This design was run with a modified .lib file in place of the original IHP SG13G2 PDK's. Gate delays, capacitances and power were changed (see the excerpt below), so these are not the results of the original IHP SG13G2. The PDK's .lef, .gds and wire RC files are unchanged.

$ cat src/rtl/tdc_pkg.sv
// Shared constants, fine-code width helper and timestamp type for the TDC channel.
package tdc_pkg;

    localparam int DEF_NTAPS    = 32;
    localparam int DEF_COARSE_W = 16;

    // Width needed to hold a fine code in the range 0..ntaps.
    function automatic int tdc_fine_w(input int ntaps);
        int w;
        w = 0;
        for (int i = 0; i < 31; i++) begin
            if ((1 << i) < (ntaps + 1)) w = i + 1;
        end
        return w;
    endfunction

    localparam int DEF_FINE_W = tdc_fine_w(DEF_NTAPS);

    typedef struct packed {
        logic [DEF_COARSE_W-1:0] coarse;
        logic [DEF_FINE_W-1:0]   fine;
    } tdc_ts_t;

endpackage

$ cat src/rtl/tdc_channel_if.sv
// Timestamp channel bus: tap inputs, consumer handshake and status outputs.
interface tdc_channel_if
    import tdc_pkg::*;
#(
    parameter int NTAPS    = DEF_NTAPS,
    parameter int COARSE_W = DEF_COARSE_W
);
    localparam int FINE_W = tdc_fine_w(NTAPS);

    logic [NTAPS-1:0]    taps_in;
    logic                out_ready;
    logic                ovf_clr;
    logic                out_valid;
    logic [COARSE_W-1:0] out_coarse;
    logic [FINE_W-1:0]   out_fine;
    logic                coarse_wrap;
    logic                ovf;
    logic [7:0]          drop_cnt;

    modport master (
        input  taps_in, out_ready, ovf_clr,
        output out_valid, out_coarse, out_fine, coarse_wrap, ovf, drop_cnt
    );

    modport slave (
        output taps_in, out_ready, ovf_clr,
        input  out_valid, out_coarse, out_fine, coarse_wrap, ovf, drop_cnt
    );

endinterface

$ cat src/rtl/tdc_thermo2bin.sv
// Thermometer-to-binary fine encoder. TDC_BUBBLE_CORR_EN selects a majority-filtered
// popcount; otherwise the code is the run of ones starting at tap 0.
module tdc_thermo2bin
    import tdc_pkg::*;
#(
    parameter  int NTAPS  = DEF_NTAPS,
    localparam int FINE_W = tdc_fine_w(NTAPS)
) (
    input  logic [NTAPS-1:0]  thermo,
    output logic [FINE_W-1:0] fine
);

`ifdef TDC_BUBBLE_CORR_EN
    // Edge taps are padded with their own value so the filter never invents a bit.
    logic [NTAPS+1:0] pad;
    logic [NTAPS-1:0] filt;
    int               ones;

    assign pad = {thermo[NTAPS-1], thermo, thermo[0]};

    always_comb begin
        filt = '0;
        ones = 0;
        for (int i = 0; i < NTAPS; i++) begin
            filt[i] = (pad[i] & pad[i+1]) | (pad[i+1] & pad[i+2]) | (pad[i] & pad[i+2]);
            ones    = ones + int'(filt[i]);
        end
        fine = FINE_W'(ones);
    end
`else
    logic run;
    int   ones;

    always_comb begin
        run  = 1'b1;
        ones = 0;
        for (int i = 0; i < NTAPS; i++) begin
            run  = run & thermo[i];
            ones = ones + int'(run);
        end
        fine = FINE_W'(ones);
    end
`endif

endmodule

$ cat src/rtl/tdc_channel.sv
// Single TDC channel: tap sampling pipeline, coarse counter, hit detect and
// one-deep timestamp output with drop accounting. Optional macro: TDC_BUBBLE_CORR_EN.
module tdc_channel
    import tdc_pkg::*;
#(
    parameter int NTAPS    = DEF_NTAPS,
    parameter int COARSE_W = DEF_COARSE_W
) (
    input logic           clk,
    input logic           rst_n,
    tdc_channel_if.master bus
);

    localparam int                  FINE_W  = tdc_fine_w(NTAPS);
    localparam logic [COARSE_W-1:0] CNT_MAX = '1;

    function automatic logic [7:0] sat_inc(input logic [7:0] v);
        return (v == 8'hFF) ? v : v + 8'd1;
    endfunction

    logic [COARSE_W-1:0] cnt;
    logic                wrap_q;

    logic [NTAPS-1:0]    taps_p0, taps_p1, taps_p2;
    logic [COARSE_W-1:0] coarse_p0, coarse_p1, coarse_p2;
    logic                vld_p0, vld_p1, vld_p2;
    logic                hit_p1, hit_p2;
    logic [FINE_W-1:0]   fine_p1, fine_p2;

    logic                ts_vld;
    logic [COARSE_W-1:0] ts_coarse;
    logic [FINE_W-1:0]   ts_fine;
    logic                ovf_q;
    logic [7:0]          drop_q;
    logic                load, drop;

    always_ff @(posedge clk or negedge rst_n) begin
        if (!rst_n) begin
            cnt    <= '0;
            wrap_q <= 1'b0;
        end else begin
            cnt    <= cnt + COARSE_W'(1);
            wrap_q <= (cnt == CNT_MAX);
        end
    end

    tdc_thermo2bin #(.NTAPS(NTAPS)) u_thermo2bin (
        .thermo (taps_p1),
        .fine   (fine_p1)
    );

    // vld_p2 keeps the zeroed reset contents of s2 from posing as a low level.
    assign hit_p1 = vld_p2 & taps_p1[0] & ~taps_p2[0];

    always_ff @(posedge clk or negedge rst_n) begin
        if (!rst_n) begin
            taps_p0   <= '0;
            taps_p1   <= '0;
            taps_p2   <= '0;
            coarse_p0 <= '0;
            coarse_p1 <= '0;
            coarse_p2 <= '0;
            vld_p0    <= 1'b0;
            vld_p1    <= 1'b0;
            vld_p2    <= 1'b0;
            hit_p2    <= 1'b0;
            fine_p2   <= '0;
        end else begin
            // s0: raw tap capture with the coarse count of this edge
            taps_p0   <= bus.taps_in;
            coarse_p0 <= cnt;
            vld_p0    <= 1'b1;
            // s1: metastability re-register
            taps_p1   <= taps_p0;
            coarse_p1 <= coarse_p0;
            vld_p1    <= vld_p0;
            // s2: previous s1 word plus the encoded hit from s1
            taps_p2   <= taps_p1;
            vld_p2    <= vld_p1;
            hit_p2    <= hit_p1;
            fine_p2   <= fine_p1;
            coarse_p2 <= coarse_p1;
        end
    end

    assign load = hit_p2 & (~ts_vld | bus.out_ready);
    assign drop = hit_p2 & ts_vld & ~bus.out_ready;

    always_ff @(posedge clk or negedge rst_n) begin
        if (!rst_n) begin
            ts_vld    <= 1'b0;
            ts_coarse <= '0;
            ts_fine   <= '0;
            ovf_q     <= 1'b0;
            drop_q    <= '0;
        end else begin
            // output stage: one-deep holding register
            if (load) begin
                ts_vld    <= 1'b1;
                ts_coarse <= coarse_p2;
                ts_fine   <= fine_p2;
            end else if (bus.out_ready) begin
                ts_vld    <= 1'b0;
            end
            // A drop coinciding with a clear restarts the count at one.
            if (drop) begin
                ovf_q  <= 1'b1;
                drop_q <= bus.ovf_clr ? 8'd1 : sat_inc(drop_q);
            end else if (bus.ovf_clr) begin
                ovf_q  <= 1'b0;
                drop_q <= '0;
            end
        end
    end

    assign bus.out_valid   = ts_vld;
    assign bus.out_coarse  = ts_coarse;
    assign bus.out_fine    = ts_fine;
    assign bus.coarse_wrap = wrap_q;
    assign bus.ovf         = ovf_q;
    assign bus.drop_cnt    = drop_q;

endmodule

$ cat src/flat_wrapper.sv
// flat-port wrapper written by rule: the top's interface ports become plain ports
module tdc_channel_flat import tdc_pkg::*;
#(
    parameter int NTAPS    = DEF_NTAPS,
    parameter int COARSE_W = DEF_COARSE_W
)
  (clk, rst_n, bus_taps_in, bus_out_ready, bus_ovf_clr, bus_out_valid, bus_out_coarse, bus_out_fine, bus_coarse_wrap, bus_ovf, bus_drop_cnt);
  tdc_channel_if #(.NTAPS(NTAPS), .COARSE_W(COARSE_W)) bus_i ();
  input logic clk;
  input logic rst_n;
  input wire logic [$bits(bus_i.taps_in)-1:0] bus_taps_in;
  input wire logic [$bits(bus_i.out_ready)-1:0] bus_out_ready;
  input wire logic [$bits(bus_i.ovf_clr)-1:0] bus_ovf_clr;
  output wire logic [$bits(bus_i.out_valid)-1:0] bus_out_valid;
  output wire logic [$bits(bus_i.out_coarse)-1:0] bus_out_coarse;
  output wire logic [$bits(bus_i.out_fine)-1:0] bus_out_fine;
  output wire logic [$bits(bus_i.coarse_wrap)-1:0] bus_coarse_wrap;
  output wire logic [$bits(bus_i.ovf)-1:0] bus_ovf;
  output wire logic [$bits(bus_i.drop_cnt)-1:0] bus_drop_cnt;
  assign bus_i.taps_in = bus_taps_in;
  assign bus_i.out_ready = bus_out_ready;
  assign bus_i.ovf_clr = bus_ovf_clr;
  assign bus_out_valid = bus_i.out_valid;
  assign bus_out_coarse = bus_i.out_coarse;
  assign bus_out_fine = bus_i.out_fine;
  assign bus_coarse_wrap = bus_i.coarse_wrap;
  assign bus_ovf = bus_i.ovf;
  assign bus_drop_cnt = bus_i.drop_cnt;
  tdc_channel #(.NTAPS(NTAPS), .COARSE_W(COARSE_W)) u_core (.clk(clk), .rst_n(rst_n), .bus(bus_i));
endmodule
$ cat config.mk
export PLATFORM = ihp-sg13g2
export DESIGN_NAME = tdc_channel_flat
export DESIGN_NICKNAME = d
export VERILOG_FILES = /design/src/rtl/tdc_pkg.sv /design/src/rtl/tdc_channel_if.sv /design/src/rtl/tdc_thermo2bin.sv /design/src/rtl/tdc_channel.sv /design/src/flat_wrapper.sv
export SDC_FILE = /design/constraint.sdc
export NUM_CORES = 1
export LEC_CHECK = 0
export BUFFER_PORTS_ARGS = -buffer_cell sg13g2_buf_4
export CAP_MARGIN = 20
export CORE_ASPECT_RATIO = 1.75
export CORE_UTILIZATION = 51
export CTS_CLUSTER_DIAMETER = 50
export DETAILED_ROUTE_END_ITERATION = 10
export LIB_FILES = /design/modified/sg13g2_stdcell_typ_1p20V_25C.lib
export MAX_ROUTING_LAYER = Metal4
export PLACE_DENSITY = 0.8
export SKIP_CTS_REPAIR_TIMING = 1
export SLEW_MARGIN = 20
export SYNTH_ARGS = -nofsm -noshare
export SYNTH_HDL_FRONTEND = slang
export SYNTH_HIERARCHICAL = 1
export SYNTH_SLANG_ARGS = --single-unit
$ cat constraint.sdc
create_clock -name clk -period 1.5 [get_ports clk]
set_clock_uncertainty 0.05 [all_clocks]
set_input_delay 0.3 -clock clk [delete_from_list [all_inputs] [get_ports clk]]
set_output_delay 0.3 -clock clk [all_outputs]
set_load 0.1 [all_outputs]
$ cat ihp-sg13g2_excerpts/config.mk
# From ihp-sg13g2/config.mk (excerpt)
# The design's config.mk overrides what is set with ?=.
export DONT_USE_CELLS += \
sg13g2_lgcp_1 \
sg13g2_sighold \
sg13g2_slgcp_1 \
sg13g2_dfrbp_2
export MIN_ROUTING_LAYER    ?= Metal2
export MAX_ROUTING_LAYER    ?= Metal5
$ cat ihp-sg13g2_excerpts/tech.lef
# From ihp-sg13g2/lef/sg13g2_tech.lef (excerpt)
LAYER Metal1
  TYPE ROUTING ;
  DIRECTION HORIZONTAL ;
  PITCH 0.42 ;
  WIDTH 0.16 ;
END Metal1
LAYER Metal2
  TYPE ROUTING ;
  DIRECTION VERTICAL ;
  PITCH 0.48 ;
  WIDTH 0.20 ;
END Metal2
LAYER Metal3
  TYPE ROUTING ;
  DIRECTION HORIZONTAL ;
  PITCH 0.42 ;
  WIDTH 0.20 ;
END Metal3
LAYER Metal4
  TYPE ROUTING ;
  DIRECTION VERTICAL ;
  PITCH 0.48 ;
  WIDTH 0.20 ;
END Metal4
LAYER Metal5
  TYPE ROUTING ;
  DIRECTION HORIZONTAL ;
  PITCH 0.42 ;
  WIDTH 0.20 ;
END Metal5
# From ihp-sg13g2/lef/sg13g2_stdcell.lef (excerpt)
SITE CoreSite
  CLASS CORE ;
  SIZE 0.48 BY 3.78 ;
END CoreSite
$ cat ihp-sg13g2_excerpts/setRC.tcl
# From ihp-sg13g2/setRC.tcl (excerpt)
# kohm/um and pF/um, for estimates until the routed wires are extracted.
set_layer_rc -layer Metal2 -resistance 2.53519E-03 -capacitance 1.69121E-04
set_layer_rc -layer Metal3 -resistance 1.54329E-03 -capacitance 1.82832E-04
set_layer_rc -layer Metal4 -resistance 6.31424E-04 -capacitance 1.66454E-04
set_layer_rc -layer Metal5 -resistance 6.84051E-04 -capacitance 8.57431E-05
set_wire_rc -signal -resistance 2.07259E-03 -capacitance 1.73072E-04
set_wire_rc -clock -resistance 2.48603E-03 -capacitance 1.44812E-04
$ cat ihp-sg13g2_excerpts/modified/cells.lib
/* modified .lib: these are not the original PDK's values */
/* An excerpt, not the whole library; the values are the modified ones that the flow read. It holds,
   for a selection of cell families, the type with the most instances after synthesis (run 1). It
   also covers part of the worst setup path after layout (run 1). Delay tables are given for some
   arcs of that path, cut to the rows and columns near its slews and loads. Of an arc's conditions,
   only those that set its delay on the path are kept. The other tables are samples, cut to their
   first index points. Other cells, attributes and tables are omitted. */
/* /design/modified/sg13g2_stdcell_typ_1p20V_25C.lib (modified) */
library (sg13g2_stdcell_typ_1p20V_25C) {
  delay_model : table_lookup;
  capacitive_load_unit (1,pf);
  leakage_power_unit : "1pW";
  time_unit : "1ns";
  voltage_unit : "1V";
  nom_voltage : 1.2;
  power_lut_template (POWER_7x7ds1) {
    variable_1 : input_transition_time;
    variable_2 : total_output_net_capacitance;
  }
  lu_table_template (TIMING_DELAY_7x7ds1) {
    variable_1 : input_net_transition;
    variable_2 : total_output_net_capacitance;
  }
  power_lut_template (passive_POWER_7x1ds1) {
    variable_1 : input_transition_time;
  }
  cell (sg13g2_a21oi_1) {
    area : 9.072;
    cell_leakage_power : 103.029;
    pin (Y) {
      direction : "output";
      function : "!((A1*A2)+B1)";
      internal_power () {
        related_pin : "B1";
        rise_power (POWER_7x7ds1) {
          index_1 ("0.0186, 0.0966");
          index_2 ("0.001, 0.0234, 0.039");
          values ( \
            "0.00277802, 0.0033323, 0.00328117", \
            "0.00270439, 0.00302401, 0.00308351" \
          );
        }
      }
    }
    pin (A1) {
      direction : "input";
      capacitance : 0.0030742;
    }
    pin (A2) {
      direction : "input";
      capacitance : 0.00311048;
    }
    pin (B1) {
      direction : "input";
      capacitance : 0.00293586;
    }
  }
  cell (sg13g2_a22oi_1) {
    area : 10.8486;
    pin (Y) {
      direction : "output";
      function : "!((A1*A2)+(B1*B2))";
      timing () {
        related_pin : "A2";
        timing_sense : negative_unate;
        timing_type : combinational;
        when : "(A1 * B1)";
        cell_rise (TIMING_DELAY_7x7ds1) {
          index_1 ("0.0186, 0.0966, 0.174");
          index_2 ("0.001, 0.0234");
          values ( \
            "0.049727, 0.155658", \
            "0.0740641, 0.18302", \
            "0.0892993, 0.205989" \
          );
        }
      }
    }
    pin (A1) {
      direction : "input";
      capacitance : 0.00316568;
    }
    pin (A2) {
      direction : "input";
      capacitance : 0.0031576;
    }
    pin (B1) {
      direction : "input";
      capacitance : 0.00309863;
    }
    pin (B2) {
      direction : "input";
      capacitance : 0.0030757;
    }
  }
  cell (sg13g2_and2_1) {
    area : 9.072;
    cell_leakage_power : 173.389;
    pin (X) {
      direction : "output";
      function : "(A*B)";
    }
    pin (A) {
      direction : "input";
      capacitance : 0.0020849;
    }
    pin (B) {
      direction : "input";
      capacitance : 0.00207962;
    }
  }
  cell (sg13g2_and4_1) {
    area : 14.5152;
    pin (X) {
      direction : "output";
      function : "(A*B*C*D)";
      timing () {
        related_pin : "A";
        timing_sense : positive_unate;
        timing_type : combinational;
        cell_rise (TIMING_DELAY_7x7ds1) {
          index_1 ("0.0186, 0.0966, 0.174");
          index_2 ("0.001, 0.0234");
          values ( \
            "0.108094, 0.186817", \
            "0.136667, 0.216042", \
            "0.160004, 0.24025" \
          );
        }
      }
    }
    pin (A) {
      direction : "input";
      capacitance : 0.00194321;
    }
    pin (B) {
      direction : "input";
      capacitance : 0.00204655;
    }
    pin (C) {
      direction : "input";
      capacitance : 0.00204278;
    }
    pin (D) {
      direction : "input";
      capacitance : 0.0020493;
    }
  }
  cell (sg13g2_buf_1) {
    area : 7.2576;
    cell_leakage_power : 99.2853;
    pin (X) {
      direction : "output";
      function : "A";
      timing () {
        related_pin : "A";
        timing_sense : positive_unate;
        timing_type : combinational;
        cell_rise (TIMING_DELAY_7x7ds1) {
          index_1 ("0.0186, 0.0966, 0.174, 0.3294");
          index_2 ("0.001, 0.0234");
          values ( \
            "0.0347906, 0.0807205", \
            "0.058082, 0.10446", \
            "0.0726516, 0.119545", \
            "0.0930356, 0.141893" \
          );
        }
      }
    }
    pin (A) {
      direction : "input";
      capacitance : 0.00156174;
    }
  }
  cell (sg13g2_dfrbpq_1) {
    area : 48.9888;
    cell_leakage_power : 444.149;
    pin (Q) {
      direction : "output";
      function : "IQ";
      timing () {
        related_pin : "CLK";
        timing_sense : non_unate;
        timing_type : rising_edge;
        cell_rise (TIMING_DELAY_7x7ds1) {
          index_1 ("0.0186, 0.0966");
          index_2 ("0.001, 0.0234");
          values ( \
            "0.128176, 0.181676", \
            "0.158984, 0.212956" \
          );
        }
      }
    }
    pin (CLK) {
      direction : "input";
      capacitance : 0.00290816;
      internal_power () {
        rise_power (passive_POWER_7x1ds1) {
          index_1 ("0.0186, 0.0966");
          values ( \
            "0.00961072, 0.00927463" \
          );
        }
      }
    }
    pin (D) {
      direction : "input";
      capacitance : 0.0014906;
    }
    pin (RESET_B) {
      direction : "input";
      capacitance : 0.00534099;
    }
    ff (IQ,IQN) {
      clear : "RESET_B'";
      clocked_on : "CLK";
      next_state : "D";
    }
  }
  cell (sg13g2_inv_1) {
    area : 5.4432;
    cell_leakage_power : 42.8422;
    pin (Y) {
      direction : "output";
      function : "!(A)";
      timing () {
        related_pin : "A";
        timing_sense : negative_unate;
        timing_type : combinational;
        cell_rise (TIMING_DELAY_7x7ds1) {
          index_1 ("0.0186, 0.0966, 0.174");
          index_2 ("0.001, 0.0234, 0.039");
          values ( \
            "0.0108993, 0.0449954, 0.0679126", \
            "0.0211117, 0.0675109, 0.0913413", \
            "0.0262134, 0.0853459, 0.111956" \
          );
        }
      }
    }
    pin (A) {
      direction : "input";
      capacitance : 0.0026954;
    }
  }
  cell (sg13g2_mux2_1) {
    area : 18.144;
    cell_leakage_power : 189.681;
    pin (X) {
      direction : "output";
      function : "(!S*A0)+(S*A1)";
      timing () {
        related_pin : "S";
        timing_sense : negative_unate;
        timing_type : combinational;
        when : "(A0 * !A1)";
        cell_fall (TIMING_DELAY_7x7ds1) {
          index_1 ("0.0186, 0.0966");
          index_2 ("0.001, 0.0234");
          values ( \
            "0.0831642, 0.12281", \
            "0.103195, 0.142798" \
          );
        }
      }
      internal_power () {
        related_pin : "S";
        rise_power (POWER_7x7ds1) {
          index_1 ("0.0186, 0.0966");
          index_2 ("0.001, 0.0234, 0.039");
          values ( \
            "0.00853216, 0.00888993, 0.00891578", \
            "0.0084463, 0.00878593, 0.00884082" \
          );
        }
      }
    }
    pin (A0) {
      direction : "input";
      capacitance : 0.00205761;
    }
    pin (A1) {
      direction : "input";
      capacitance : 0.00213461;
    }
    pin (S) {
      direction : "input";
      capacitance : 0.00373723;
    }
  }
  cell (sg13g2_nand2_1) {
    area : 7.2576;
    cell_leakage_power : 82.8705;
    pin (Y) {
      direction : "output";
      function : "!(A*B)";
    }
    pin (A) {
      direction : "input";
      capacitance : 0.00253962;
    }
    pin (B) {
      direction : "input";
      capacitance : 0.00262075;
    }
  }
  cell (sg13g2_nand3_1) {
    area : 9.072;
    pin (Y) {
      direction : "output";
      function : "!(A*B*C)";
      timing () {
        related_pin : "C";
        timing_sense : negative_unate;
        timing_type : combinational;
        cell_fall (TIMING_DELAY_7x7ds1) {
          index_1 ("0.0186, 0.0966, 0.174");
          index_2 ("0.001, 0.0234, 0.039");
          values ( \
            "0.0314331, 0.105882, 0.156994", \
            "0.0455911, 0.12307, 0.174455", \
            "0.054939, 0.137601, 0.189663" \
          );
        }
      }
    }
    pin (A) {
      direction : "input";
      capacitance : 0.0025342;
    }
    pin (B) {
      direction : "input";
      capacitance : 0.00264835;
    }
    pin (C) {
      direction : "input";
      capacitance : 0.00262167;
    }
  }
  cell (sg13g2_nor2_1) {
    area : 7.2576;
    cell_leakage_power : 92.8743;
    pin (Y) {
      direction : "output";
      function : "!(A+B)";
    }
    pin (A) {
      direction : "input";
      capacitance : 0.00249336;
    }
    pin (B) {
      direction : "input";
      capacitance : 0.00239363;
    }
  }
  cell (sg13g2_nor4_2) {
    area : 21.7728;
    pin (Y) {
      direction : "output";
      function : "!(A+B+C+D)";
      timing () {
        related_pin : "A";
        timing_sense : negative_unate;
        timing_type : combinational;
        cell_rise (TIMING_DELAY_7x7ds1) {
          index_1 ("0.0186, 0.0966");
          index_2 ("0.001, 0.0468");
          values ( \
            "0.0656104, 0.227807", \
            "0.0806294, 0.243151" \
          );
        }
      }
    }
    pin (A) {
      direction : "input";
      capacitance : 0.00472228;
    }
    pin (B) {
      direction : "input";
      capacitance : 0.00468807;
    }
    pin (C) {
      direction : "input";
      capacitance : 0.00465109;
    }
    pin (D) {
      direction : "input";
      capacitance : 0.00453786;
    }
  }
  cell (sg13g2_o21ai_1) {
    area : 9.072;
    cell_leakage_power : 112.71;
    pin (Y) {
      direction : "output";
      function : "!((A1+A2)*B1)";
      timing () {
        related_pin : "A1";
        timing_sense : negative_unate;
        timing_type : combinational;
        cell_rise (TIMING_DELAY_7x7ds1) {
          index_1 ("0.0186, 0.0966");
          index_2 ("0.001, 0.0234");
          values ( \
            "0.0421101, 0.140885", \
            "0.0600694, 0.1613" \
          );
        }
      }
    }
    pin (A1) {
      direction : "input";
      capacitance : 0.00242752;
    }
    pin (A2) {
      direction : "input";
      capacitance : 0.00240523;
    }
    pin (B1) {
      direction : "input";
      capacitance : 0.00231093;
    }
  }
  cell (sg13g2_or2_1) {
    area : 9.072;
    cell_leakage_power : 151.661;
    pin (X) {
      direction : "output";
      function : "(A+B)";
      timing () {
        related_pin : "B";
        timing_sense : positive_unate;
        timing_type : combinational;
        cell_fall (TIMING_DELAY_7x7ds1) {
          index_1 ("0.0186, 0.0966");
          index_2 ("0.001, 0.0234");
          values ( \
            "0.0834358, 0.146271", \
            "0.114438, 0.178112" \
          );
        }
      }
    }
    pin (A) {
      direction : "input";
      capacitance : 0.00187625;
    }
    pin (B) {
      direction : "input";
      capacitance : 0.00174581;
    }
  }
  cell (sg13g2_tiehi) {
    area : 7.2576;
    cell_leakage_power : 43.5496;
    pin (L_HI) {
      direction : "output";
      function : "1";
    }
  }
  cell (sg13g2_xnor2_1) {
    area : 14.5152;
    cell_leakage_power : 132.442;
    pin (Y) {
      direction : "output";
      function : "!(A^B)";
      timing () {
        related_pin : "A";
        timing_sense : non_unate;
        timing_type : combinational;
        cell_rise (TIMING_DELAY_7x7ds1) {
          index_1 ("0.0186, 0.0966, 0.174");
          index_2 ("0.001, 0.0234");
          values ( \
            "0.0310058, 0.106257", \
            "0.0467045, 0.124592", \
            "0.0564569, 0.140429" \
          );
        }
      }
    }
    pin (A) {
      direction : "input";
      capacitance : 0.00444121;
    }
    pin (B) {
      direction : "input";
      capacitance : 0.00401976;
    }
  }
}
(results with the modified .lib)
# Word level (Yosys, flattened, before mapping)
# Cells that the tools add are included.
[totals]
regBits = 172
latch_bits = 0
mem_bits_rw = 0
romBits = 0
n_memories = 0
[classes]
add_sub_neg = 33
mul = 0
n_div = 0
n_lt_le_gt_ge = 0
eq_ne = 3
shift = 0
muxes = 8
bitwise = 40
reduce_logical = 3
[op_table]
columns = ["cell", "n"]
rows = [
  ["6-bit by 1-bit adder with 6-bit output", 26],
  ["1-bit AND", 36],
  ["8-bit two-way mux", 4],
  ["16-bit by 1-bit adder with 16-bit output, second input constant", 1],
  ["16-bit == test, second input constant", 1],
  ["8-bit by 1-bit adder with 8-bit output, second input constant", 1],
  ["8-bit == test, second input constant", 1],
  ["5-bit by 1-bit adder with 6-bit output", 1],
  ["4-bit by 1-bit adder with 5-bit output", 1],
  ["3-bit by 1-bit adder with 4-bit output", 1],
  ["1-bit two-way mux", 4],
  ["2-bit nonzero test", 2],
  ["2-bit by 1-bit adder with 3-bit output", 1],
  ["1-bit inverter", 3],
  ["1-bit by 1-bit adder with 2-bit output", 1],
  ["2-bit != test, second input constant", 1],
  ["2-bit AND reduction", 1],
  ["1-bit OR", 1],
]

# Longest topological paths before layout
# Gate-level depths: netlist (run 1).
[depth]
ltp_word = 32
mapped_depth = 13

# By module
# The synthesis (run 1) kept the hierarchy.
[by_module_without_submodules]
columns = ["module", "n_inst", "cells_per_inst", "area_each_um2", "seq_area_each_um2"]
rows = [
  ["tdc_channel", 1, 285, 9717.9, 8426.1],
  ["tdc_thermo2bin", 1, 141, 1397.0, 0.0],
]

# Worst setup path before layout (run 1)
# Ideal clock, no wire load.
[synth_path]
kind = "register to register"
startpoint = "register u_core.taps_p1[22]"
endpoint = "register u_core.fine_p2[4]"
arrival_time_ns = 1.230
required_time_ns = 1.353
slack_ns = 0.123
path_stages_with_launch = 13
n_path_buf = 0
synth_period_minus_slack_ns = 1.377
cell_sequence = "dfrbpq_1 and4_1 and4_1 and4_1 nand2_1 nand3_1 mux2_1 mux2_1 or2_1 mux2_1 a22oi_1 nand3_1 a21oi_2"
[synth_via]
elab_chain_len = 11
elab_cells_between_ends = 20
cone_classes = "add/sub (10); bitwise (10)"
[synth_lines]
columns = ["element", "line", "rtl"]
rows = [
  ["from (decl)", "tdc_channel.sv:24", "logic [NTAPS-1:0] taps_p0, taps_p1, taps_p2;"],
  ["from (signal assigned)", "tdc_channel.sv:74", "taps_p1 <= taps_p0;"],
  ["1-bit AND *", "tdc_thermo2bin.sv:38", "run = run & thermo[i];"],
  ["6-bit by 1-bit adder with 6-bit output or 1-bit AND (tied branches) (9 in series)", "tdc_thermo2bin.sv:39, tdc_thermo2bin.sv:38", ""],
  ["6-bit by 1-bit adder with 6-bit output *", "tdc_thermo2bin.sv:39", "ones = ones + int'(run);"],
  ["via u_core.fine_p1[4]", "tdc_channel.sv:28", "logic [FINE_W-1:0] fine_p1, fine_p2;"],
  ["to (signal assigned)", "tdc_channel.sv:81", "fine_p2 <= fine_p1;"],
  ["to (decl)", "tdc_channel.sv:28", ""],
]
# The timed path passes the listed nets; every way through them passes the cells marked *.
# A chain may end at the register's enable or synchronous reset.

# Worst setup path after layout (run 1)
[layout_path]
startpoint = "register u_core.taps_p1[5]"
endpoint = "register u_core.fine_p2[4]"
[layout_via]
elab_chain_len = 28
elab_cells_between_ends = 54
cone_classes = "add/sub (27); bitwise (27)"
[layout_lines]
columns = ["element", "line"]
rows = [
  ["1-bit AND *", "tdc_thermo2bin.sv:38"],
  ["5-bit by 1-bit adder with 6-bit output or 1-bit AND (tied branches)", "tdc_thermo2bin.sv:39, tdc_thermo2bin.sv:38"],
  ["6-bit by 1-bit adder with 6-bit output or 1-bit AND (tied branches) (25 in series)", "tdc_thermo2bin.sv:39, tdc_thermo2bin.sv:38"],
  ["6-bit by 1-bit adder with 6-bit output *", "tdc_thermo2bin.sv:39"],
  ["via u_core.fine_p1[4]", "tdc_channel.sv:28"],
]
# Marked as above.

# The excerpt's cells in the synthesized netlist (run 1)
[synth_cell_usage]
columns = ["lib_cell", "n", "area_um2"]
rows = [
  ["dfrbpq_1", 172, 8426.1],
  ["nand2_1", 31, 225.0],
  ["mux2_1", 26, 471.7],
  ["a21oi_1", 25, 226.8],
  ["nand3_1", 22, 199.6],
  ["nor2_1", 19, 137.9],
  ["xnor2_1", 15, 217.7],
  ["inv_1", 15, 81.6],
  ["o21ai_1", 12, 108.9],
  ["and2_1", 9, 81.6],
  ["or2_1", 7, 63.5],
  ["and4_1", 6, 87.1],
  ["buf_1", 6, 43.5],
  ["nor4_2", 3, 65.3],
  ["a22oi_1", 2, 21.7],
  ["tiehi", 1, 7.3],
  ["other types (15)", 55, 649.6],
  ["total", 426, 11114.9],
]

# Cell delays on the worst setup path of the routed design (run 1)
# Extracted parasitics: loads include the wires, and delays are computed at the effective capacitance, not at the whole load.
[layout_launch]
kind = "register to register"
launch_clock_arrival_ns = 0.2067
[layout_path_arcs]
columns = ["lib_cell", "pins", "edge_in_out", "wire_delay_in_ns", "in_slew_ns", "fanout", "load_cap_pF", "cell_delay_ns"]
rows = [
  ["dfrbpq_1", "CLK->Q", "rise->rise", 0.0000, 0.0196, 5, 0.0226, 0.1802],
  ["nand3_1", "C->Y", "rise->fall", 0.0002, 0.0809, 4, 0.0173, 0.0985],
  ["nor4_2", "A->Y", "fall->rise", 0.0003, 0.0895, 4, 0.0147, 0.1277],
  ["buf_1", "A->X", "rise->rise", 0.0002, 0.1063, 1, 0.0100, 0.0785],
  ["buf_2", "A->X", "rise->rise", 0.0002, 0.0359, 6, 0.0259, 0.0716],
  ["and4_1", "A->X", "rise->rise", 0.0004, 0.0438, 2, 0.0065, 0.1368],
  ["nand2_1", "A->Y", "rise->fall", 0.0001, 0.0491, 1, 0.0061, 0.0341],
  ["nand3_1", "B->Y", "fall->rise", 0.0001, 0.0279, 1, 0.0065, 0.0269],
  ["mux2_2", "A0->X", "rise->rise", 0.0001, 0.0322, 4, 0.0206, 0.0778],
  ["mux2_1", "S->X", "rise->fall", 0.0001, 0.0367, 3, 0.0117, 0.1067],
  ["or2_1", "B->X", "fall->fall", 0.0001, 0.0354, 1, 0.0040, 0.0985],
  ["mux2_1", "A1->X", "fall->fall", 0.0001, 0.0296, 1, 0.0049, 0.0687],
  ["a22oi_1", "A2->Y", "fall->rise", 0.0000, 0.0238, 2, 0.0081, 0.0851],
  ["nand3_1", "C->Y", "rise->fall", 0.0001, 0.0884, 1, 0.0066, 0.0634],
  ["a21oi_2", "A2->Y", "fall->rise", 0.0000, 0.0463, 1, 0.0029, 0.0537],
]
[layout_path_end]
arrival_time_ns = 1.5169
required_time_ns = 1.5604
slack_ns = 0.0435

(results with the modified .lib)
==> qor.yml, run 1 <==
area_growth_pct: 26.3
diodes: 0
core-area_um2: 21400
yosys.area.top_type_share_pct: 75.8
synth-simple-area-share_pct: 11.2
grt_max_degree: 17
layout_min_cycle_time_ps: 1460
die_h_um: 230
hp-class: "reg -> reg"
finalHoldViolations: 0
dr.pass1.iters: 4
netlist_area_um2: 11100
cts_root_buffer: "buf_8"
syn_nets: 462
critPathMaxFanout: 6
end_kind: "flip-flop"
maxCapViolCount: 0
grt_pass1_vias: 3749
violations: "fanout limit"
p_leak_nw: 468
cp_common_cell: "nand3_1"
avgSynthCellArea_um2: 26.1
io_pins: 69
fillers: 886
final.setup.tns_ps: 0
ant_nets: 0
status: "complete, but fails checks"
cp_slowest_stage_delay_ps: 180
period_share_pct: 97.1
vias: 3827
port_buffers: 68
power_density_nw_per_um2: 711
fp.dieW_um: 147
clk_path_buf_depth: 3
die_area_um2: 33800
fmax_mhz: 687
tightestPinTransition_ps: 181
routedWlPerCell_um: 27.2
cts_sinks: 172
routed_wl_um: 16400
cts_tree: "built"
place.gp.congestion: 0.662
slew_headroom_pct: 92.8
syn_inst: 426
yosysUniqueCellTypes: 31
synth_compound_area_share_pct: 4.10
routed_via_density: 6.36
clock_latency_ps: 210
worstPathCellList: "nand3_1 -> nor4_2 -> buf_1 -> buf_2 -> and4_1 -> nand2_1 -> nand3_1 -> mux2_2 -> mux2_1 -> or2_1 -> mux2_1 -> a22oi_1 -> nand3_1 -> a21oi_2"
cp-start-kind: "flip-flop"
vdd_drop_max_mv: 8.65
dp_hpwl_um: 11000
initial_core_util_pct: 52.0
netlist_top_cells_area: "dfrbpq_1 (76%), mux2_1 (4.2%), a21oi_1 (2.0%)"
maxSlewViolCount: 0
ys_warn_count: 5
synth-seq-cells: 172
path_class: "reg -> reg"
drc: 0
grt_overflow_total: 0
synth_comb_area_leader: "simple AND/OR/NAND/NOR gates"
cp.arrival_ps: 1520
drive_above_1_share_pct: 23.1
yosys.area.top_type: "dfrbpq_1"
initialDrtViolationCount: 240
grt_pass1_wl_um: 25700
ctsHtreeMaxLevel: 5
power.total_mw: 9.98
slowest_stage: "dfrbpq_1"
setup_viol: 0
required_ps: 1560
antenna_found_initial: 0
path_clk_slew_ps: 20
rows: 51
grt_use_total_pct: 9.48
n_tap_cell: 0
seq_area_frac_synth_pct: 75.8
drv_fanout: 1
synth-xor-area-share_pct: 3.26
muxShareOfSynthArea_pct: 4.24
final_nets: 628
numCtsBuffers: 49
rsz0062_at_grt: "yes"
[metal layers]
layer / global-route usage, % / routed length, µm / vias up
Metal4: 0.346 / 836 / 0
Metal3: 8.68 / 6180 / 139
Metal2: 19.7 / 9360 / 1738
Metal1: - / - / 1950
Metal5: - / 0 / -
[through the flow]
step | instances | setup slack [ps] | hold slack (ps) | utilization, % | instance area (µm²)
detailed placement | 523 | -8.58 | 100 | 57.5 | 12300
CTS | 584 | -26.0 | 87.4 | 64.9 | 13900
floorplan | 426 | 123 | 100 | - | 11100
finish | 602 | 43.5 | 99.3 | 65.7 | 14000
global placement | 523 | 78.0 | 100 | 57.5 | 12300
global route | 602 | -33.7 | 52.2 | 65.7 | 14000
[power breakdown]
group	switching, mW	internal (mW)	total [mW]
Combinational	0.264	0.133	0.397
Clock	1.30	2.79	4.10
Sequential	0.0373	5.45	5.48
[placed cells by master (no fill, tap or decap), types with 2 or more instances in the layout]
| cell | netlist | layout |
|---|---|---|
| nor3_1 | 7 | 7 |
| and4_2 | 0 | 2 |
| nor2b_1 | 4 | 3 |
| nand2b_1 | 8 | 8 |
| a21o_1 | 2 | 2 |
| buf_16 | 0 | 16 |
| and4_1 | 6 | 4 |
| xnor2_1 | 15 | 15 |
| nor2_2 | 1 | 2 |
| buf_2 | 0 | 3 |
| nand2_1 | 31 | 31 |
| nor4_2 | 3 | 3 |
| o21ai_1 | 12 | 12 |
| nor4_1 | 2 | 2 |
| xor2_1 | 10 | 10 |
| and2_1 | 9 | 8 |
| buf_1 | 6 | 51 |
| dfrbpq_2 | 0 | 4 |
| a21oi_2 | 1 | 4 |
| dfrbpq_1 | 172 | 168 |
| buf_4 | 0 | 68 |
| and3_1 | 3 | 3 |
| mux2_1 | 26 | 25 |
| a21oi_1 | 25 | 22 |
| buf_8 | 1 | 33 |
| inv_1 | 15 | 27 |
| nand4_1 | 9 | 9 |
| nor2_1 | 19 | 18 |
| or2_1 | 7 | 7 |
| nand3_1 | 22 | 22 |
| a221oi_1 | 4 | 4 |
| a22oi_1 | 2 | 2 |
[cell families (layout without fill, tap and decap cells)]
family | count (synthesis) | in the layout
mux | 26 | 26
xor+xnor | 25 | 25
buf+inv | 22 | 198
other cells | 1 | 1
compound gates | 46 | 46
flops | 172 | 172
simple gates | 134 | 134
[Yosys cell counts (all sizes together)]
cell type / number
dfrbpq: 172
nand2: 31
a21oi: 26
mux2: 26
nand3: 22
nor2: 20
inv: 15
xnor2: 15
o21ai: 12
xor2: 10
and2: 9
nand4: 9
nand2b: 8
nor3: 8
buf: 7
or2: 7
and4: 6
nor4: 5
a221oi: 4
nor2b: 4
and3: 3
a21o: 2
a22oi: 2
nand3b: 1
or3: 1
tiehi: 1
[state kept, by name, indices dropped and copies added, names as in the netlist]
signal,count
u_core/taps_p0,32
u_core/taps_p1,32
u_core/bus.out_coarse,16
u_core/cnt,16
u_core/coarse_p0,16
u_core/coarse_p1,16
u_core/coarse_p2,16
u_core/bus.drop_cnt,8
u_core/bus.out_fine,6
u_core/fine_p2,6
u_core/bus.coarse_wrap,1
u_core/bus.out_valid,1
u_core/bus.ovf,1
u_core/hit_p2,1
u_core/taps_p2,1
u_core/vld_p0,1
u_core/vld_p1,1
u_core/vld_p2,1
[path summary, 6_finish.rpt]
kind / from / end / slack (ps) / cells past startpoint
setup / recovery: u_core/taps_p1[5] / u_core/fine_p2[4] / 40 / 14
max in group asynchronous: rst_n / u_core/bus.out_coarse[2] / 750 / 4
hold reg to reg: u_core/coarse_p0[15] / u_core/coarse_p1[15] / 100 / 0
setup reg to reg: u_core/taps_p1[5] / u_core/fine_p2[4] / 40 / 14
hold / removal: u_core/coarse_p0[15] / u_core/coarse_p1[15] / 100 / 0
min in group asynchronous: rst_n / u_core/taps_p1[26] / 200 / 1
[final cells by class]
class	count	area, µm²	share of cell area (%)
clock inverter	12	65.3	0.465
inverter	15	81.6	0.582
tie	1	7.26	0.0517
sequential	172	8430	60.1
multi-input combinational	231	2560	18.3
clock buffer	49	1500	10.7
timing repair buffer	122	1380	9.86
[worst max-delay path: cells and delay by family (launching register included)]
family / cells / cell delay, ps
simple gates: 7 / 590
buf+inv: 2 / 150
flops: 1 / 180
compound gates: 2 / 140
mux: 3 / 260
No activity file was read; power rests on OpenSTA's default activity.
==> run 2, diff against run 1 <==
--- a/config.mk
+++ b/config.mk
@@ -8,12 +8,13 @@
 export BUFFER_PORTS_ARGS = -buffer_cell sg13g2_buf_4
 export CAP_MARGIN = 20
 export CORE_ASPECT_RATIO = 1.75
-export CORE_UTILIZATION = 51
+export CORE_UTILIZATION = 55
 export CTS_CLUSTER_DIAMETER = 50
 export DETAILED_ROUTE_END_ITERATION = 10
 export LIB_FILES = /design/modified/sg13g2_stdcell_typ_1p20V_25C.lib
 export MAX_ROUTING_LAYER = Metal4
-export PLACE_DENSITY = 0.8
+export PLACE_DENSITY = 0.83
+export SETUP_SLACK_MARGIN = 0.15
 export SKIP_CTS_REPAIR_TIMING = 1
 export SLEW_MARGIN = 20
 export SYNTH_ARGS = -nofsm -noshare
==> constraint.sdc (replaced) <==
create_clock -name clk -period 1.77 [get_ports clk]
set_clock_uncertainty 0.05 [all_clocks]
set_input_delay 0.354 -clock clk [delete_from_list [all_inputs] [get_ports clk]]
set_output_delay 0.354 -clock clk [all_outputs]
set_load 0.1 [all_outputs]
(results with the modified .lib)
==> qor.yml, run 2 (synthesized netlist as in run 1, its figures left out) <==
min-delay-start: "u_core/coarse_p0[10]"
core-area_um2: 19800  # -7.2%
place.gp.congestion: 0.669  # +1.0%
maxSlewViolCount: 0  # unchanged
cts_root_buffer: "buf_8"
power.total_mw: 8.46  # -15%
final.setup.tns_ps: 0  # unchanged
violations: "fanout limit"
r2r.worst_path.cells: 12  # -2
min_to: "u_core/coarse_p1[10]"
routed_wl_um: 16600  # +1.3%
diodes: 0  # unchanged
cp_slowest_stage_delay_ps: 190  # about the same
grt_use_total_pct: 10.2  # +0.77 points
final_nets: 615  # -2.1%
wl_metal2_um: 9640  # +3.1%
grt.busiest_layer: "Metal2"
switching_share_pct: 16.2  # +0.13 points
io_pins: 69  # unchanged
grt_overflow_total: 0  # unchanged
finalHoldViolations: 0  # unchanged
layout_min_cycle_time_ps: 1540  # +79.8 ps
grt_util_metal2_pct: 21.2  # +1.5 points
clk_path_buf_depth: 3  # unchanged
area_growth_pct: 25.2
rsz0062_at_grt: "no"
die_area_um2: 31800  # -5.9%
end_kind: "flip-flop"
die_h_um: 223  # -3.1%
grt_pass1_wl_um: 26100  # +1.4%
fp.dieW_um: 142  # -2.8%
cts_sinks: 172  # unchanged
reg2reg_to: "u_core/fine_p2[4]"
min_path_cells: 0  # unchanged
p_switching_mw: 1.37  # -15%
ctsHtreeMaxLevel: 5  # unchanged
metal4WireLength_um: 1090  # +30%
gr-usage-metal3_pct: 9.38  # +0.70 points
fillers: 775  # -13%
grt_pass1_vias: 3787  # +1.0%
n_tap_cell: 0  # unchanged
power_density_nw_per_um2: 609  # -14%
final_cell_mix: "dfrbpq_1 (172), buf_4 (68), buf_1 (38)"
pwr-share-clk_pct: 41.1  # about the same
clock_latency_ps: 210  # about the same
vdd_drop_max_mv: 12.2  # +41%
routed_via_density: 6.46  # +1.5%
holdWs_ps: 101  # +2.05 ps
maxCapViolCount: 0  # unchanged
register_area_um2: 8430  # about the same
largestRegisters: "u_core/taps_p0 x32, u_core/taps_p1 x32"
drive_above_1_share_pct: 21.7  # -1.4 points
drc: 0  # unchanged
cp.arrival_ps: 1600  # +80 ps
status: "complete, but fails checks"
initial_core_util_pct: 56.1  # +4.1 points
p_comb_share_pct: 4.0  # about the same
rr_startpoint: "u_core/taps_p1[0]"
r2r_slack_ps: 230  # +190 ps
path_clk_slew_ps: 20  # about the same
setup_viol: 0  # unchanged
rows: 49  # -3.9%
route.metal3.wl_um: 5860  # -5.2%
p_leak_nw: 401  # -14%
slew_headroom_pct: 91.2  # -1.6 points
initialDrtViolationCount: 256  # +6.7%
grtUsagemetal4_pct: 0.390  # +0.044 points
hp-class: "reg -> reg"
seqPwrFrac_pct: 54.9  # about the same
grt_max_degree: 17  # unchanged
intPower_mw: 7.09  # -15%
cp-start-kind: "flip-flop"
cts_tree: "built"
multi_input_comb_area_um2: 2540  # -1.1%
ant_nets: 0  # unchanged
numCtsBuffers: 49  # unchanged
antenna_found_initial: 0  # unchanged
dr.pass1.iters: 4  # unchanged
routedWlPerCell_um: 28.2  # +3.6%
tightestPinTransition_ps: 221  # +39.8 ps
vias: 3802  # -0.65%
required_ps: 1840  # +280 ps
critPathMaxFanout: 6  # unchanged
fmax_mhz: 651  # -5.2%
dp_hpwl_um: 11100  # +1.2%
final_common_cell: "dfrbpq_1"
path_class: "reg -> reg"
port_buffers: 68  # unchanged
period_share_pct: 86.8  # -10 points
slowest_stage: "dfrbpq_1"
worstPathCellList: "nand3_1 -> nor4_2 -> and2_2 -> and3_1 -> o21ai_1 -> or2_1 -> mux2_1 -> or2_1 -> mux2_1 -> a22oi_1 -> nand3_1 -> a21oi_2"
drv_fanout: 1  # unchanged
[run 2: cell count changes in the layout (fill, tap and decap cells not counted), sizes merged]
cell / before / now
buf: 171 / 158
[run 2: power by group through the flow]
stage                     clock network, mW  logic, mW  registers (mW)
after CTS                              3.51      0.337            4.65
after global placement                    0      0.323            4.66
after detailed placement                  0      0.332            4.67
after floorplan                           0     0.0593            4.78
final                                  3.48      0.335            4.65
after global routing                   3.68      0.355            4.65
[run 2: worst max-delay path, delay by kind of cell, from the launching register on]
| family | cells | cell delay [ps] |
|---|---|---|
| AND/OR/NAND/NOR | 7 | 820 |
| AO/OA/AOI/OAI | 3 | 240 |
| flip-flops | 1 | 190 |
| multiplexers | 2 | 150 |
[run 2: area by class of cell]
type / instances / area share [%]
clock inverter: 12 / 0.470
timing repair buffer: 109 / 9.27
clock buffer: 49 / 10.8
sequential: 172 / 60.6
tie: 1 / 0.0522
inverter: 15 / 0.587
multi-input combinational: 231 / 18.2
[run 2: how the worst max path moves through the flow]
stage | startpoint | end | slack, ps | depth (start not counted)
after floorplan | u_core/taps_p1[22] | u_core/fine_p2[4] | 390 | 12
after global placement | u_core/taps_p1[22] | u_core/fine_p2[4] | 350 | 12
after detailed placement | u_core/taps_p1[22] | u_core/fine_p2[4] | 250 | 12
after CTS | u_core/taps_p1[5] | u_core/fine_p2[4] | 220 | 12
after global routing | u_core/taps_p1[0] | u_core/fine_p2[4] | 150 | 13
final | u_core/taps_p1[0] | u_core/fine_p2[4] | 230 | 12
[run 2: metal layers]
layer,share of wire [%],vias up
Metal5,0,-
Metal4,6.6,0
Metal3,35,187
Metal2,58,1696
Metal1,-,1919
[run 2: through the flow]
stage	cells	cell area [µm²]	setup WS, ps	util, %
after global routing	589	13900	145	70.2
after global placement	522	12300	345	62.0
after CTS	583	13900	218	69.9
after detailed placement	522	12300	248	62.0
after floorplan	426	11100	393	-
final	589	13900	234	70.2
==> run 3, diff against run 2 <==
--- a/config.mk
+++ b/config.mk
@@ -5,6 +5,7 @@
 export SDC_FILE = /design/constraint.sdc
 export NUM_CORES = 1
 export LEC_CHECK = 0
+export ABC_AREA = 1
 export BUFFER_PORTS_ARGS = -buffer_cell sg13g2_buf_4
 export CAP_MARGIN = 20
 export CORE_ASPECT_RATIO = 1.75
(results with the modified .lib)
==> qor.yml, run 3 <==
grt_use_total_pct: 9.99  # -0.26 points
synth-seq-cells: 172  # unchanged
drv_fanout: 1  # unchanged
fp.dieW_um: 142  # -0.31%
fillers: 726  # -6.3%
power.total_mw: 8.51  # +0.54%
syn_nets: 482  # +4.3%
yosys.area.top_type_share_pct: 76.4  # +0.62 points
rows: 49  # unchanged
grt_overflow_total: 0  # unchanged
core-area_um2: 19700  # -0.45%
ant_nets: 0  # unchanged
path_class: "reg -> reg"
fin_cells: 681  # +16%
cts_tree: "built"
final_common_cell: "dfrbpq_1"
slew_headroom_pct: 92.6  # +1.4 points
ctsHtreeMaxLevel: 5  # unchanged
port_buffers: 68  # unchanged
cp_common_cell: "nand2_2"
power_density_nw_per_um2: 591  # -2.9%
layout_min_cycle_time_ps: 2040  # +505 ps
clock_latency_ps: 220  # about the same
grt_max_degree: 17  # unchanged
initialDrtViolationCount: 214  # -16%
avgSynthCellArea_um2: 24.7  # -5.3%
maxCapViolCount: 0  # unchanged
drc: 0  # unchanged
cp_slowest_stage_delay_ps: 160  # -30 ps
maxSlewViolCount: 0  # unchanged
numCtsBuffers: 49  # unchanged
fmax_mhz: 490  # -25%
p_leak_nw: 382  # -4.7%
finalHoldViolations: 0  # unchanged
syn_inst: 446  # +4.7%
die_h_um: 222  # -0.34%
slowest_stage: "dfrbpq_2"
die_area_um2: 31600  # -0.65%
cts_sinks: 172  # unchanged
final_nets: 707  # +15%
diodes: 0  # unchanged
drive_above_1_share_pct: 23.1  # +1.3 points
routedWlPerCell_um: 27.1  # -3.9%
period_share_pct: 115  # +29 points
grt_pass1_vias: 3815  # +0.74%
yosys_most_used_dff: "dfrbpq_1"
antenna_found_initial: 0  # unchanged
synth_most_common_cell: "dfrbpq_1"
largestRegisters: "u_core/taps_p0 x32, u_core/taps_p1 x32"
vdd_drop_max_mv: 5.86  # -52%
dr.pass1.iters: 4  # unchanged
n_tap_cell: 0  # unchanged
rsz0062_at_grt: "yes"
setup_viol: 6  # +6
netlist_top_cells_area: "dfrbpq_1 (76%), mux2_1 (3.6%), nand2_1 (3.2%)"
initial_core_util_pct: 55.9  # -0.21 points
cts_root_buffer: "buf_8"
final_cell_mix: "dfrbpq_1 (170), buf_1 (108), buf_4 (68)"
fin_ws_ps: -272  # -505 ps
route.metal3.wl_um: 6340  # +8.2%
ys_warn_count: 5  # unchanged
holdWs_ps: 102  # +0.658 ps
wl_metal2_um: 10800  # +12%
dp_hpwl_um: 10600  # -4.9%
end_kind: "flip-flop"
vias: 4130  # +8.6%
routed_wl_um: 18400  # +11%
clk_path_buf_depth: 3  # unchanged
area_growth_pct: 30.7
yosys.area.top_type: "dfrbpq_1"
seq_area_frac_synth_pct: 76.4  # +0.62 points
hp-class: "reg -> reg"
critPathMaxFanout: 4  # -2
status: "complete, but fails checks"
netlist_area_um2: 11000  # -0.82%
required_ps: 1830  # about the same
place.gp.congestion: 0.651  # -2.7%
path_clk_slew_ps: 20  # about the same
metal4WireLength_um: 1260  # +16%
cp-start-kind: "flip-flop"
synthTopCellsByCount: "dfrbpq_1 (172), inv_1 (53), nand2_1 (49), nand3_1 (28)"
yosysUniqueCellTypes: 26  # -16%
final_core_util_pct: 73.0  # +2.8 points
routed_via_density: 6.06  # -6.0%
tightestPinTransition_ps: 185  # -35.6 ps
final.setup.tns_ps: -1340  # -1340 ps
dp_cells: 555  # +6.3%
io_pins: 69  # unchanged
violations: "fanout limit, setup timing"
cp.arrival_ps: 2100  # +500 ps
grt_pass1_wl_um: 25700  # -1.4%
==> run 3: cell count changes after synthesis, moves of 7 or more <==
cell | before | now
a21oi_1 | 25 | 8
nand2_1 | 31 | 49
inv_1 | 15 | 53
nand2_2 | 0 | 9
nor3_2 | 1 | 8
or2_1 | 7 | 0
==> run 3: stage by stage <==
step / instance area [µm²] / setup WS, ps
after floorplan: 11000 / 38.6
after global placement: 12300 / 83.7
after detailed placement: 12300 / -72.7
after CTS: 13900 / -112
after global routing: 14400 / -431
final: 14400 / -272
==> run 3: logic make-up after synthesis <==
family,synth area share (%)
DFF,76.4
other,0.0658
muxes,3.62
AOI/OAI and AO/OA,2.50
buffers and inverters,2.95
xor gates and xnor gates,2.90
and+or+nand+nor,11.5
==> run 3: critical path: cells and delay by family (launching register included) <==
kind	cells	cell delay (ps)
xor gates and xnor gates	2	130
DFF	1	160
AOI/OAI and AO/OA	1	40
buffers and inverters	2	90
and+or+nand+nor	29	1480
==> run 3: final timing paths <==
check	from	to	slack, ps	depth (start not counted)
setup / recovery	u_core/taps_p1[0]	u_core/fine_p2[3]	-270	34
hold / removal	u_core/vld_p0	u_core/vld_p1	100	0
setup reg to reg	u_core/taps_p1[0]	u_core/fine_p2[3]	-270	34
hold reg to reg	u_core/vld_p0	u_core/vld_p1	100	0
max in group asynchronous	rst_n	u_core/cnt[3]	900	5
min in group asynchronous	rst_n	u_core/coarse_p1[9]	340	2
==> run 3: per-layer routing <==
| metal | global-route usage, % | part of all wire [%] | vias up |
|---|---|---|---|
| Metal5 | - | 0 | - |
| Metal4 | 0.204 | 6.8 | 0 |
| Metal3 | 9.41 | 34 | 224 |
| Metal2 | 20.5 | 59 | 1852 |
| Metal1 | - | - | 2054 |
==> run 3: layout make-up <==
| class | count | area [µm²] | share of cell area [%] |
|---|---|---|---|
| flip-flops and latches | 172 | 8430 | 58.5 |
| multi-input cells | 216 | 2330 | 16.1 |
| repair buffers | 177 | 1780 | 12.4 |
| clock buffers | 49 | 1500 | 10.4 |
| inverters | 54 | 298 | 2.06 |
| clock inverters | 12 | 65.3 | 0.453 |
| tie cells | 1 | 7.26 | 0.0504 |
==> run 3: power by group <==
group | total, mW | internal [mW] | switching [mW]
Combinational | 0.355 | 0.121 | 0.235
Clock | 3.51 | 2.37 | 1.14
Sequential | 4.64 | 4.61 | 0.0293
